===== config.mk =====
export PLATFORM = ihp-sg13g2
export DESIGN_NAME = urv_writeback
export DESIGN_NICKNAME = d
export VERILOG_FILES = /design/src/rtl/urv_writeback_pkg.sv /design/src/rtl/urv_load_align.sv /design/src/rtl/urv_writeback.sv
export SDC_FILE = /design/constraint.sdc
export NUM_CORES = 1
export LEC_CHECK = 0
export BUFFER_PORTS_ARGS = -buffer_cell sg13g2_buf_4
export CORE_MARGIN = 20
export CORE_UTILIZATION = 47
export CTS_CLUSTER_SIZE = 6
export DETAILED_ROUTE_END_ITERATION = 8
export GPL_TIMING_DRIVEN = 1
export PLACE_DENSITY = 0.9
export SYNTH_ARGS = -nofsm -noshare
export SYNTH_HDL_FRONTEND = slang
export SYNTH_SLANG_ARGS = --single-unit

===== constraint.sdc =====
create_clock -name clk_i -period 1.7 [get_ports clk_i]
set_clock_uncertainty 0.15 [all_clocks]
set_input_delay 0.085 -clock clk_i [delete_from_list [all_inputs] [get_ports clk_i]]
set_output_delay 0.085 -clock clk_i [all_outputs]
set_load 0.005 [all_outputs]

===== src/rtl/urv_writeback_pkg.sv =====
// Shared definitions for the uRV writeback stage: load width codes,
// rd source select codes and the writeback FSM state encoding.
package urv_writeback_pkg;

    // Load/store width and sign codes carried in x_fun_i
    localparam logic [2:0] LDST_B  = 3'b000;
    localparam logic [2:0] LDST_H  = 3'b001;
    localparam logic [2:0] LDST_L  = 3'b010;
    localparam logic [2:0] LDST_BU = 3'b100;
    localparam logic [2:0] LDST_HU = 3'b101;

    // Source of the rd value for non-load instructions
    localparam logic [1:0] RD_SOURCE_ALU      = 2'b00;
    localparam logic [1:0] RD_SOURCE_SHIFTER  = 2'b01;
    localparam logic [1:0] RD_SOURCE_MULTIPLY = 2'b10;
    localparam logic [1:0] RD_SOURCE_CSR      = 2'b11;

    // Writeback FSM: waiting for nothing, waiting for load data,
    // or holding load data that arrived while the pipeline was stalled
    typedef enum logic [1:0] {
        ST_IDLE = 2'b00,
        ST_WAIT = 2'b01,
        ST_HELD = 2'b10
    } wb_state_t;

endpackage


===== src/rtl/urv_load_align.sv =====
// Extracts the addressed byte/halfword from a 32-bit load word and
// sign- or zero-extends it according to the load width code.
module urv_load_align
    import urv_writeback_pkg::*;
(
    input  logic [2:0]  fun,
    input  logic [1:0]  addr,
    input  logic [31:0] data,
    output logic [31:0] result
);

    logic [7:0]  byte_sel;
    logic [15:0] half_sel;

    // Pick the byte and halfword lanes addressed by the low address bits
    always_comb begin
        byte_sel = data[7:0];
        case (addr)
            2'd0: byte_sel = data[7:0];
            2'd1: byte_sel = data[15:8];
            2'd2: byte_sel = data[23:16];
            2'd3: byte_sel = data[31:24];
            default: byte_sel = data[7:0];
        endcase
        half_sel = addr[1] ? data[31:16] : data[15:0];
    end

    // Extend the selected lane; unknown width codes fall back to a full word
    always_comb begin
        result = data;
        case (fun)
            LDST_B:  result = {{24{byte_sel[7]}}, byte_sel};
            LDST_BU: result = {24'h0, byte_sel};
            LDST_H:  result = {{16{half_sel[15]}}, half_sel};
            LDST_HU: result = {16'h0, half_sel};
            LDST_L:  result = data;
            default: result = data;
        endcase
    end

endmodule


===== src/rtl/urv_writeback.sv =====
// uRV writeback stage: waits for load data, aligns it, selects the final
// rd value and issues one registered register-file write per retired
// instruction. Load data returning during a global stall is parked in a
// one-entry holding register until the stall releases.
module urv_writeback
    import urv_writeback_pkg::*;
(
    input  logic        clk_i,
    input  logic        rst_i,

    input  logic        w_stall_i,
    output logic        w_stall_req_o,

    input  logic        x_valid_i,
    input  logic [2:0]  x_fun_i,
    input  logic        x_load_i,
    input  logic        x_store_i,
    input  logic [4:0]  x_rd_i,
    input  logic        x_rd_write_i,
    input  logic [1:0]  x_rd_source_i,
    input  logic [31:0] x_rd_value_i,
    input  logic [31:0] x_rd_shifter_i,
    input  logic [31:0] x_rd_multiply_i,
    input  logic [31:0] x_dm_addr_i,

    input  logic [31:0] dm_data_l_i,
    input  logic        dm_load_done_i,

    output logic [4:0]  rf_rd_o,
    output logic [31:0] rf_rd_value_o,
    output logic        rf_rd_write_o
);

    wb_state_t   state_q;
    wb_state_t   state_d;
    logic [31:0] hold_q;
    logic        capture;
    logic        data_avail;
    logic [31:0] load_data;
    logic [31:0] load_aligned;
    logic [31:0] rd_value;
    logic        retire;
    logic        write_en;

    // Stores retire without waiting, so the store flag and the upper
    // address bits have no effect on writeback
    logic unused_inputs;
    assign unused_inputs = ^{x_store_i, x_dm_addr_i[31:2]};

    // Load data is usable either straight off the bus or from the holding register
    assign data_avail = dm_load_done_i | (state_q == ST_HELD);
    assign load_data  = (state_q == ST_HELD) ? hold_q : dm_data_l_i;

    urv_load_align u_load_align (
        .fun    (x_fun_i),
        .addr   (x_dm_addr_i[1:0]),
        .data   (load_data),
        .result (load_aligned)
    );

    // Final rd value: aligned load data, otherwise the selected execute result
    always_comb begin
        rd_value = x_rd_value_i;
        if (x_load_i) begin
            rd_value = load_aligned;
        end else begin
            case (x_rd_source_i)
                RD_SOURCE_SHIFTER:  rd_value = x_rd_shifter_i;
                RD_SOURCE_MULTIPLY: rd_value = x_rd_multiply_i;
                default:            rd_value = x_rd_value_i;
            endcase
        end
    end

    // Retire and write-enable decisions; x0 is never written
    assign retire   = x_valid_i & ~w_stall_i & (~x_load_i | data_avail);
    assign write_en = retire & x_rd_write_i & (x_rd_i != 5'd0);

    // Ask for a stall only while a load's data has neither arrived nor been parked
    assign w_stall_req_o = x_valid_i & x_load_i & ~data_avail;

    // Next-state logic and decision to park returning load data
    always_comb begin
        state_d = state_q;
        capture = 1'b0;
        case (state_q)
            ST_IDLE: begin
                if (x_valid_i && x_load_i) begin
                    if (!dm_load_done_i) begin
                        state_d = ST_WAIT;
                    end else if (w_stall_i) begin
                        capture = 1'b1;
                        state_d = ST_HELD;
                    end
                end
            end
            ST_WAIT: begin
                if (dm_load_done_i) begin
                    if (w_stall_i) begin
                        capture = 1'b1;
                        state_d = ST_HELD;
                    end else begin
                        state_d = ST_IDLE;
                    end
                end
            end
            ST_HELD: begin
                if (!w_stall_i) begin
                    state_d = ST_IDLE;
                end
            end
            default: state_d = ST_IDLE;
        endcase
    end

    // State register and load data holding register
    always_ff @(posedge clk_i or posedge rst_i) begin
        if (rst_i) begin
            state_q <= ST_IDLE;
            hold_q  <= 32'h0;
        end else begin
            state_q <= state_d;
            if (capture) begin
                hold_q <= dm_data_l_i;
            end
        end
    end

    // Register-file write port: write strobe pulses per retire, index/data hold otherwise
    always_ff @(posedge clk_i or posedge rst_i) begin
        if (rst_i) begin
            rf_rd_o       <= 5'd0;
            rf_rd_value_o <= 32'h0;
            rf_rd_write_o <= 1'b0;
        end else begin
            rf_rd_write_o <= write_en;
            if (retire) begin
                rf_rd_o       <= x_rd_i;
                rf_rd_value_o <= rd_value;
            end
        end
    end

endmodule


; Word level (Yosys, flattened, before mapping)
; Index checks and enable logic that the tools add are counted.
; W data, S select, Z words.
[op_classes]
eq_ne = 14
muxes = 17
bitwise = 11
n_reduce_logical = 6
[ops]
columns = cell, count
row1 = $pmux W32 S4, 1
row2 = $mux W32, 2
row3 = $pmux W32 S2, 1
row4 = $pmux W8 S4, 1
row5 = $mux W16, 1
row6 = $mux W2, 6
row7 = $eq A2 B2 Y1 const B, 4
row8 = $and A1 B1 Y1, 6
row9 = $eq A2 B1 Y1 const B, 3
row10 = $eq A3 B3 Y1 const B, 2
row11 = $ne A2 B2 Y1 const B, 3
row12 = $pmux W2 S3, 1
row13 = $reduce_bool A5 Y1, 1
row14 = $logic_not A2 Y1, 2
row15 = $reduce_and A4 Y1, 1
row16 = $eq A3 B1 Y1 const B, 1
row17 = $logic_not A3 Y1, 1
row18 = $mux W1, 3
row19 = $ne A3 B3 Y1 const B, 1
row20 = $not A1 Y1, 3
row21 = $or A1 B1 Y1, 2
row22 = $pmux W1 S2, 1
row23 = $logic_and A1 B1 Y1, 1
[totals]
register_bits = 72
inputBits = 178
out_inout_bits = 39
elab_cells = 53

; Longest topological paths before layout
; Gate-level depths: netlist of the first run.
[logic_depth]
word_depth = 6
ltp_mapped = 8
mapped_depth_nobuf = 5

; Modules after synthesis
; Synthesis of the first run repeated with hierarchy kept, for this count alone.
[hier_totals]
hier_cells = 519
hier_area_um2 = 9565.3
[modules_own_cells]
columns = mod, instances, cells_each, area_per_inst_um2
row1 = urv_writeback, 1, 415, 8346.8
row2 = urv_load_align, 1, 104, 1218.5

; Least setup slack after synthesis of the first run
; OpenSTA, ideal clock, no wires.
[synth_path]
path_type = flip-flop to flip-flop
startpoint = register state_q[0]
endpoint = register rf_rd_value_o[0]
setup_time_ns = 0.127
arrival_ns = 0.932
t_required_ns = 1.423
slack_ns = 0.492
stages_incl_launch_ff = 8
n_path_buf = 2
synth_period_minus_slack_ns = 1.208
cell_sequence = dfrbpq_1 -> nand2b_2 -> buf_8 -> buf_16 -> mux2_1 -> mux2_1 -> a221oi_1 -> a22oi_1
[synth_via]
elab_chain_len = 5
elab_cells_between_ends = 9
[synth_lines]
columns = item, line_no
row1 = start: declaration, urv_writeback.sv:34  ; wb_state_t state_q;
row2 = start signal: assignment, urv_writeback.sv:122  ; state_q <= state_d;
row3 = $eq A2 B2 Y1 (*), "urv_writeback.sv:51, urv_writeback.sv:52"
row4 = $mux W32, urv_writeback.sv:52  ; assign load_data = (state_q == ST_HELD) ? hold_q : dm_data_l_i;
row5 = $pmux W8 S4 or $mux W16 (tied branches), "urv_load_align.sv:18, urv_load_align.sv:25"
row6 = $pmux W32 S4, urv_load_align.sv:31  ; case (fun)
row7 = $mux W32, urv_writeback.sv:64  ; if (x_load_i) begin
row8 = end signal: assignment, urv_writeback.sv:139  ; rf_rd_value_o <= rd_value;
row9 = end: declaration, urv_writeback.sv:30  ; output logic [31:0] rf_rd_value_o,
; Every way passes the cells marked *; elsewhere a longest branch is shown, timed or not.
; A chain may end at the register's enable or synchronous reset.

; Final worst setup path of the first run
[layout_path]
startpoint = register state_q[0]
endpoint = register rf_rd_value_o[14]
; Same word-level chain as after synthesis.

==> results by group, run 1 <==
Finish
  – Commonest non-fill, non-tap cell in the layout: buf_4
  – Diode count: 0
  – Share of layout cells above drive strength 1: 25.1%
  – Post-layout nets: 1,033
  – Most frequent cells in the layout: buf_4, mux2_1, buf_1
  – Fill cells: 864
  – Footprint of the multi-input gates: 5080 um^2
  – Seq. cell area: 3530 um^2
  – Area delta synth->final: 45.3%
  – Fin area: 13,500 um^2

Placement
  – Pre-CTS setup slack: 0.135 ns
  – DP Wirelength: 21,600 um
  – Port-buffer cells: 185
  – Dpl cell area: 12,000 um^2
  – Placer Congestion: 0.603

Synthesis
  – Synth Instances: 568
  – Top cell type's share of synthesized area: 37.9%
  – Sequential element share of the synthesized area: 37.9%
  – Post-synth top area cell: dfrbpq_1
  – Avg Inst Size Synth: 16.4 um^2
  – Synth area leaders: dfrbpq_1, mux2_1, o21ai_1
  – Number of synthesized register bits: 72
  – Syn_nets: 746
  – Netlist cell types: 31
  – Synth Cell Area: 9310 um^2
  – Yosys warns: 1

Routing
  – # DRC: 0
  – Vias/cell: 6.26
  – WL Metal3: 10,100 um
  – DR WL Metal4: 1370 um
  – Vias after detailed routing: 5,386
  – DRT antenna net count: 0
  – Drt wl/cell: 30.5 um
  – DRT iter0 DRCs: 517
  – First-pass DRT Iterations: 5
  – Uppermost layer routed: Metal5
  – Final WL: 26,300 um
  – DRT Metal2 WL: 14,800 um

Status
  – Outcome: finished with violations
  – Failing checks: max-fanout violations

Min path
  – Worst Hold Class: input pin to flop
  – HP Start: x_dm_addr_i[0]
  – Cell depth of the worst hold path: 5
  – Hold EP: rf_rd_value_o[7]

Setup path
  – Worst endpoint data arrival time: 1.59 ns
  – WS Path Type: flop to flop
  – R2R depth: 7
  – Reg-to-reg slack, setup: 0.13 ns
  – Worst EP required: 1.72 ns
  – Reg2reg start: state_q[0]
  – Critical path launch point type: flop
  – Reg2Reg Capture Point: rf_rd_value_o[14]
  – Worst Setup End Kind: flop
  – Max FO, Critical Path: 8

CTS
  – Clock-pin slew on the worst setup and hold paths: 0.03 ns
  – Max Buffers Root-to-Sink: 2
  – CTS buffer count: 17
  – Clk sink count: 72
  – Post-CTS Setup Bufs: 0
  – CTS Root Cell: buf_8
  – H-tree Lvls: 4
  – Skew-Pair Late Insertion Delay: 0.29 ns
  – CTS tree: done

Pwr
  – Int Power: 4.95 mW
  – Pwr Total: 6.21 mW
  – Register share of total power: 47.2%
  – Leakage Power: 482 nW
  – Clock share of power: 32.4%
  – Pwr per Cell Area: 459 nW/um^2
  – P_sw: 1.26 mW
  – VDD IR max: 0.00910 V
  – Net Sw Frac: 20.2%
  – Logic pwr share: 20.4%

STA
  – Fin. max-slew vios: 0
  – RSZ-0062 raised after global routing: false
  – Slew HR: 83.3%
  – Worst-margin pin slew: 0.419 ns
  – Fin Setup TNS: 0 ns
  – Highest Clock Rate: 637 MHz
  – Max-fanout violation count: 1
  – Tcrit/Tclk final: 92.4%
  – Worst hold margin: 0.0283 ns
  – # setup viols final: 0
  – Final Hold Fails: 0
  – Crit path time final: 1.57 ns
  – Final WS setup: 0.129 ns

Floorplanning
  – Core Rows: 36
  – Die W: 181 um
  – I/O pin cnt: 217
  – Die Y: 181 um
  – Tapcell count: 0
  – Initial Util: 48.8%
  – CORE AREA: 19,100 um^2
  – Die area: 32,700 um^2

GRT
  – GRT Overall Usage: 10.8%
  – Largest net degree at the start of global routing: 17
  – Initial antenna violation count: 0
  – First-pass GRT wire length: 39,800 um
  – Global route overflow: 0
  – Vias in the first global route: 5,354

Job
  – Max Cap Viol: 0
-- metal layers --
layer   vias up  GRT usage, %
Metal4        7         0.232
Metal2     2481          30.1
Metal1     2689             -
Metal5        -             0
Metal3      209          14.9
-- how the worst max path moves through the flow --
stage | start | to | slack [ns] | depth (start not counted)
global route | state_q[0] | rf_rd_value_o[13] | 0.01 | 7
global placement | state_q[0] | rf_rd_value_o[14] | 0.22 | 7
finish | state_q[0] | rf_rd_value_o[14] | 0.13 | 7
detailed placement | state_q[0] | rf_rd_value_o[14] | 0.13 | 7
floorplan | rst_i | hold_q[0] | 0.003 | 1
CTS | state_q[0] | rf_rd_value_o[14] | 0.14 | 7
-- metrics by stage --
step	utilization, %	instances
after floorplan	-	568
after global placement	62.8	790
after detailed placement	62.8	790
after CTS	70.9	861
after global routing	70.9	861
final	70.9	861
-- cell usage after synthesis --
| cell type | number |
|---|---|
| buf_8 | 8 |
| inv_1 | 3 |
| nor2_1 | 38 |
| mux2_2 | 2 |
| o21ai_1 | 76 |
| a21oi_1 | 52 |
| nand3b_1 | 2 |
| buf_1 | 16 |
| or2_1 | 7 |
| nor2_2 | 2 |
| nand2_1 | 42 |
| or3_1 | 1 |
| mux4_1 | 1 |
| a221oi_1 | 7 |
| buf_16 | 1 |
| or4_1 | 1 |
| and3_1 | 8 |
| and2_1 | 1 |
| mux2_1 | 111 |
| nor2b_1 | 2 |
| nand2b_2 | 1 |
| nor3_1 | 5 |
| a21o_1 | 2 |
| a21oi_2 | 2 |
| buf_2 | 15 |
| a22oi_1 | 38 |
| nand3_1 | 3 |
| buf_4 | 14 |
| nand2b_1 | 34 |
| nor2b_2 | 1 |
| dfrbpq_1 | 72 |
-- what timing repair did --
item	4_1_cts	5_1_grt
endpoints found under the setup margin	0	0
gates resized for setup	0	0
hold buffers	46	0
hold endpoints to repair	47	0
-- registers in the layout, summed over array words and instances, names as in the netlist --
| signal | count |
|---|---|
| rf_rd_value_o | 32 |
| hold_q | 32 |
| rf_rd_write_o | 1 |
| state_q | 2 |
| rf_rd_o | 5 |
-- cell families (layout without fill, tap and decap cells) --
logic type      count (synthesis)  count (layout)  synth area share (%)
simple gates                  148             148                  13.5
mux                           114             114                  22.5
buf+inv                        57             350                  7.58
compound gates                177             177                  18.6
flops                          72              72                  37.9
-- power by group through the flow --
stage,sequential [mW],clock (mW),combinational [mW]
final,2.93,2.01,1.27
after global placement,2.92,0,1.14
after detailed placement,2.94,0,1.18
after CTS,2.92,2.03,1.26
after floorplan,2.90,0,0.637
after global routing,2.95,2.10,1.37
-- critical path, cell delays in order (launching register included) --
cell      delay (ns)
dfrbpq_1        0.20
nand2b_2        0.11
buf_1           0.17
buf_1           0.22
mux2_1          0.26
a22oi_1         0.12
and3_1          0.16
o21ai_1         0.06
-- layout make-up --
cell class	count	share of cell area (%)
clock buffer	17	5.54
clock inverter	8	0.322
inverter	3	0.121
multi-input combinational	439	37.5
sequential	72	26.1
timing repair buffer	322	30.4
Power figures use the tool's default switching activity.
==> run 2: changes to the inputs <==
Settings changed: REMOVE_ABC_BUFFERS set to 1.
==> results by group, run 2 (synthesis results as in run 1) <==
STA
  – RSZ-0062 raised after global routing: false
  – Crit path time final: 1.59 ns
  – Highest Clock Rate: 627 MHz
  – Worst hold margin: 0.00831 ns
  – Worst-margin pin slew: 0.375 ns
  – Final Hold Fails: 0
  – Tcrit/Tclk final: 93.8%
  – # setup viols final: 0
  – Final WS setup: 0.106 ns
  – Max-fanout violation count: 1
  – Slew HR: 85.0%
  – Fin. max-slew vios: 0

Finish
  – Most frequent cells in the layout: buf_4, mux2_1, buf_1
  – Commonest non-fill, non-tap cell in the layout: buf_4
  – Fin area: 13,600 um^2
  – Share of layout cells above drive strength 1: 26.1%
  – Post-layout nets: 1,033
  – Diode count: 0
  – Footprint of the multi-input gates: 5080 um^2
  – Seq. cell area: 3530 um^2
  – Biggest regs: hold_q x32, rf_rd_value_o x32, rf_rd_o x5
  – Fin util: 71.1%
  – Area delta synth->final: 45.6%
  – Fill cells: 774

GRT
  – First-pass GRT wire length: 43,800 um
  – GRT Overall Usage: 11.8%
  – Global route overflow: 0
  – Initial antenna violation count: 0
  – Vias in the first global route: 5,812
  – Largest net degree at the start of global routing: 17

CTS
  – Post-CTS Setup Bufs: 0
  – Clock-pin slew on the worst setup and hold paths: 0.03 ns
  – CTS buffer count: 17
  – CTS Root Cell: buf_8
  – CTS tree: done
  – Skew-Pair Late Insertion Delay: 0.29 ns
  – Max Buffers Root-to-Sink: 2
  – H-tree Lvls: 4
  – Clk sink count: 72

Setup path
  – CP max stage delay: 0.21 ns
  – Critical path launch point type: flop
  – Slowest CP cell: nand2b_2
  – WS Path Type: flop to flop
  – Worst-path cell chain: nand2b_2 -> buf_4 -> nor2_1 -> nor3_1 -> o21ai_1 -> buf_2 -> buf_2 -> a22oi_1
  – Cell mode on critical path: buf_2
  – Worst Setup End Kind: flop
  – Worst endpoint data arrival time: 1.61 ns
  – Worst EP required: 1.71 ns
  – Max FO, Critical Path: 8

Floorplanning
  – Tapcell count: 0
  – Die Y: 181 um
  – Initial Util: 48.8%
  – Die W: 181 um
  – Die area: 32,700 um^2
  – I/O pin cnt: 217
  – CORE AREA: 19,100 um^2
  – Core Rows: 36

Status
  – Outcome: finished with violations
  – Failing checks: max-fanout violations

Pwr
  – Clock share of power: 32.5%
  – Register share of total power: 46.8%
  – Int Power: 4.95 mW
  – VDD IR max: 0.00747 V
  – Pwr Total: 6.28 mW
  – Pwr per Cell Area: 463 nW/um^2
  – Net Sw Frac: 21.1%
  – Logic pwr share: 20.8%
  – P_sw: 1.32 mW
  – Leakage Power: 497 nW

Routing
  – WL Metal3: 12,000 um
  – Final WL: 29,100 um
  – DRT iter0 DRCs: 561
  – Vias/cell: 6.79
  – DRT Metal2 WL: 14,600 um
  – DRT antenna net count: 0
  – Drt wl/cell: 33.8 um
  – DR WL Metal4: 2480 um
  – Vias after detailed routing: 5,850
  – First-pass DRT Iterations: 5
  – # DRC: 0

Min path
  – Worst Hold Class: input pin to async pin

Placement
  – Port-buffer cells: 185
  – Pre-CTS setup slack: 0.149 ns
  – Dpl cell area: 12,000 um^2
  – DP Wirelength: 21,100 um
  – Placer Congestion: 0.590

Job
  – Max Cap Viol: 0
[run 2: cell types whose count changed in the layout (fill, tap and decap cells not counted), sizes merged]
cell         delta
buf             +1
dlygate4sd3     -1
[run 2: layout make-up]
class,count,area share (%)
clock buffers,17,5.53
clock inverters,8,0.321
inverters,3,0.120
multi-input cells,439,37.4
flip-flops and latches,72,26.0
repair buffers,322,30.6
[run 2: through the flow]
stage,cells,TNS (ns)
after floorplan,514,-23.88
after global placement,791,0
after detailed placement,791,0
after CTS,861,0
after global routing,861,0
final,861,0
[run 2: power by group through the flow]
stage / combinational, mW / clock (mW) / sequential (mW)
after floorplan: 0.547 / 0 / 2.90
after global placement: 1.13 / 0 / 2.91
after detailed placement: 1.17 / 0 / 2.94
after CTS: 1.26 / 2.03 / 2.92
after global routing: 1.40 / 2.11 / 2.96
final: 1.30 / 2.04 / 2.94
[run 2: critical path, delay by kind of cell (launching register included)]
family,cells,cell delay [ns]
compound gates,2,0.25
flops,1,0.19
buf+inv,3,0.45
simple gates,3,0.42
[run 2: worst paths after layout]
kind                                   start                 to  slack, ns  cells past startpoint
max                               state_q[0]  rf_rd_value_o[20]       0.11                      8
min                                    rst_i   rf_rd_value_o[6]      0.008                      2
max reg2reg                       state_q[0]  rf_rd_value_o[20]       0.11                      8
min reg2reg                rf_rd_value_o[10]  rf_rd_value_o[10]       0.13                      2
max in group asynchronous              rst_i  rf_rd_value_o[31]       0.85                      4
min in group clk_i          x_rd_source_i[0]  rf_rd_value_o[17]       0.02                      5
[run 2: metal layers]
| layer | GRT usage, % | up-vias | part of all wire, % |
|---|---|---|---|
| Metal3 | 16.8 | 362 | 41 |
| Metal4 | 0.971 | 8 | 8.5 |
| Metal1 | - | 2695 | - |
| Metal5 | 0 | - | 0.19 |
| Metal2 | 31.6 | 2785 | 50 |
[run 2: repair_timing]
item / CTS / global route
resized for setup: 0 / 3
endpoints found under the hold margin: 50 / 0
hold buffers: 45 / 0
endpoints found under the setup margin: 0 / 11
==> run 3: changes to the inputs <==
Settings changed: BUFFER_PORTS_ARGS -buffer_cell sg13g2_buf_4 to unset, CORE_UTILIZATION 47 to 49, DONT_BUFFER_PORTS set to 1, PLACE_DENSITY 0.9 to 0.79.
==> results by group, run 3 (synthesis results as in run 1) <==
Status
  – Outcome: finished with violations
  – Failing checks: negative hold slack, max-fanout violations

STA
  – Crit path time final: 1.65 ns
  – Worst-margin pin slew: 0.431 ns
  – RSZ-0062 raised after global routing: false
  – Final Hold Fails: 1
  – Fin. max-slew vios: 0
  – Final WS setup: 0.0467 ns
  – Worst hold margin: -0.0133 ns
  – Max-fanout violation count: 1
  – # setup viols final: 0
  – Tcrit/Tclk final: 97.3%
  – Fin Setup TNS: 0 ns
  – Highest Clock Rate: 605 MHz
  – Slew HR: 82.8%

Finish
  – Diode count: 0
  – Most frequent cells in the layout: dlygate4sd3_1, mux2_1, o21ai_1
  – Commonest non-fill, non-tap cell in the layout: dlygate4sd3_1
  – Share of layout cells above drive strength 1: 5.35%
  – Fin area: 12,300 um^2
  – Area delta synth->final: 32.0%
  – Post-layout nets: 938
  – Biggest regs: hold_q x32, rf_rd_value_o x32, rf_rd_o x5

Routing
  – DRT antenna net count: 0
  – Final WL: 28,100 um
  – # DRC: 0
  – Drt wl/cell: 36.7 um
  – First-pass DRT Iterations: 5
  – Vias after detailed routing: 5,372
  – DRT iter0 DRCs: 462
  – Vias/cell: 7.01

CTS
  – Clk sink count: 72
  – Skew-Pair Late Insertion Delay: 0.34 ns
  – CTS tree: done
  – Clock-pin slew on the worst setup and hold paths: 0.03 ns
  – Post-CTS Setup Bufs: 0
  – CTS Root Cell: buf_4
  – CTS buffer count: 17
  – Max Buffers Root-to-Sink: 2
  – H-tree Lvls: 4

Setup path
  – WS Path Type: input pin to flop
  – Top Family by Delay on Critical Path: buffers and inverters
  – Slowest CP cell: dlygate4sd3_1
  – CP max stage delay: 0.49 ns
  – Worst EP required: 1.76 ns
  – Worst Setup End Kind: flop
  – Critical path launch point type: input pin
  – Worst-path cell chain: dlygate4sd3_1 -> nor2b_1 -> o21ai_1 -> dlygate4sd3_1 -> and3_1 -> o21ai_1
  – Max FO, Critical Path: 8
  – Crit path buf inv count: 2
  – Worst endpoint data arrival time: 1.71 ns

GRT
  – Global route overflow: 0
  – GRT Overall Usage: 10.8%
  – First-pass GRT wire length: 37,600 um
  – Largest net degree at the start of global routing: 97
  – Initial antenna violation count: 0
  – Vias in the first global route: 4,958

Floorplanning
  – Tapcell count: 0
  – Die W: 178 um
  – Die Y: 178 um
  – Die area: 31,600 um^2
  – Initial Util: 51.3%
  – Core Rows: 35
  – I/O pin cnt: 217
  – CORE AREA: 18,200 um^2

Placement
  – Placer Congestion: 0.574
  – Pre-CTS setup slack: 0.236 ns
  – DP Wirelength: 17,700 um
  – Port-buffer cells: 0
  – Dpl cell area: 9040 um^2

Pwr
  – VDD IR max: 0.00391 V
  – Pwr per Cell Area: 423 nW/um^2
  – Leakage Power: 491 nW

Job
  – Max Cap Viol: 0

Min path
  – Worst Hold Class: input pin to flop
## run 3: cell types whose count changed in the layout (fill, tap and decap cells not counted), sizes merged
cell,change
dlygate4sd3,+118
buf,-213
## run 3: what timing repair did
action,4_1_cts,5_1_grt
setup endpoints to repair,0,22
hold buffers,118,45
hold endpoints to repair,72,22
resized for setup,0,7
## run 3: power by group
group	internal (mW)	switching, mW
Clock	0.723	0.478
Sequential	2.78	0.181
Combinational	0.632	0.409
## run 3: final timing paths
check	from	end	slack, ns	cells after the start
worst max-delay path	x_dm_addr_i[1]	rf_rd_value_o[15]	0.05	6
worst min-delay path	x_rd_multiply_i[20]	rf_rd_value_o[20]	-0.01	5
worst max register to register	state_q[0]	rf_rd_value_o[0]	0.07	8
worst min register to register	rf_rd_value_o[15]	rf_rd_value_o[15]	0.15	2
max in group asynchronous	rst_i	hold_q[19]	1.00	4
min in group asynchronous	rst_i	rf_rd_value_o[1]	0.05	2
## run 3: area by class of cell
class / count / area [um^2]
clock buffers: 17 / 392
clock inverters: 8 / 43.5
fillers: 791 / 5870
inverters: 3 / 16.3
multi-input cells: 439 / 5080
flip-flops and latches: 72 / 3530
repair buffers: 227 / 3230
## run 3: worst reg2reg max path, stage by stage (launching register included)
cell,delay [ns]
dfrbpq_2,0.19
nand2b_2,0.13
buf_8,0.11
buf_4,0.09
mux2_1,0.17
a22oi_1,0.09
or2_1,0.12
dlygate4sd3_1,0.39
a22oi_1,0.07
## run 3: through the flow
step                power [mW]  utilization (%)  hold slack (ns)  cells
floorplan                 3.44                -         -0.00686    514
global route              5.40             67.7          0.00642    766
CTS                       5.08             62.8          -0.0759    703
finish                    5.20             67.7          -0.0133    766
global placement          3.60             49.8        0.0000989    560
detailed placement        3.65             49.8          0.00800    560
## run 3: metal layers
layer   vias up  wire length, um  GRT usage [%]
Metal5        -               34              0
Metal4       12             2350           1.01
Metal3      327            11300           15.4
Metal2     2536            14400           28.6
Metal1     2497                -              -
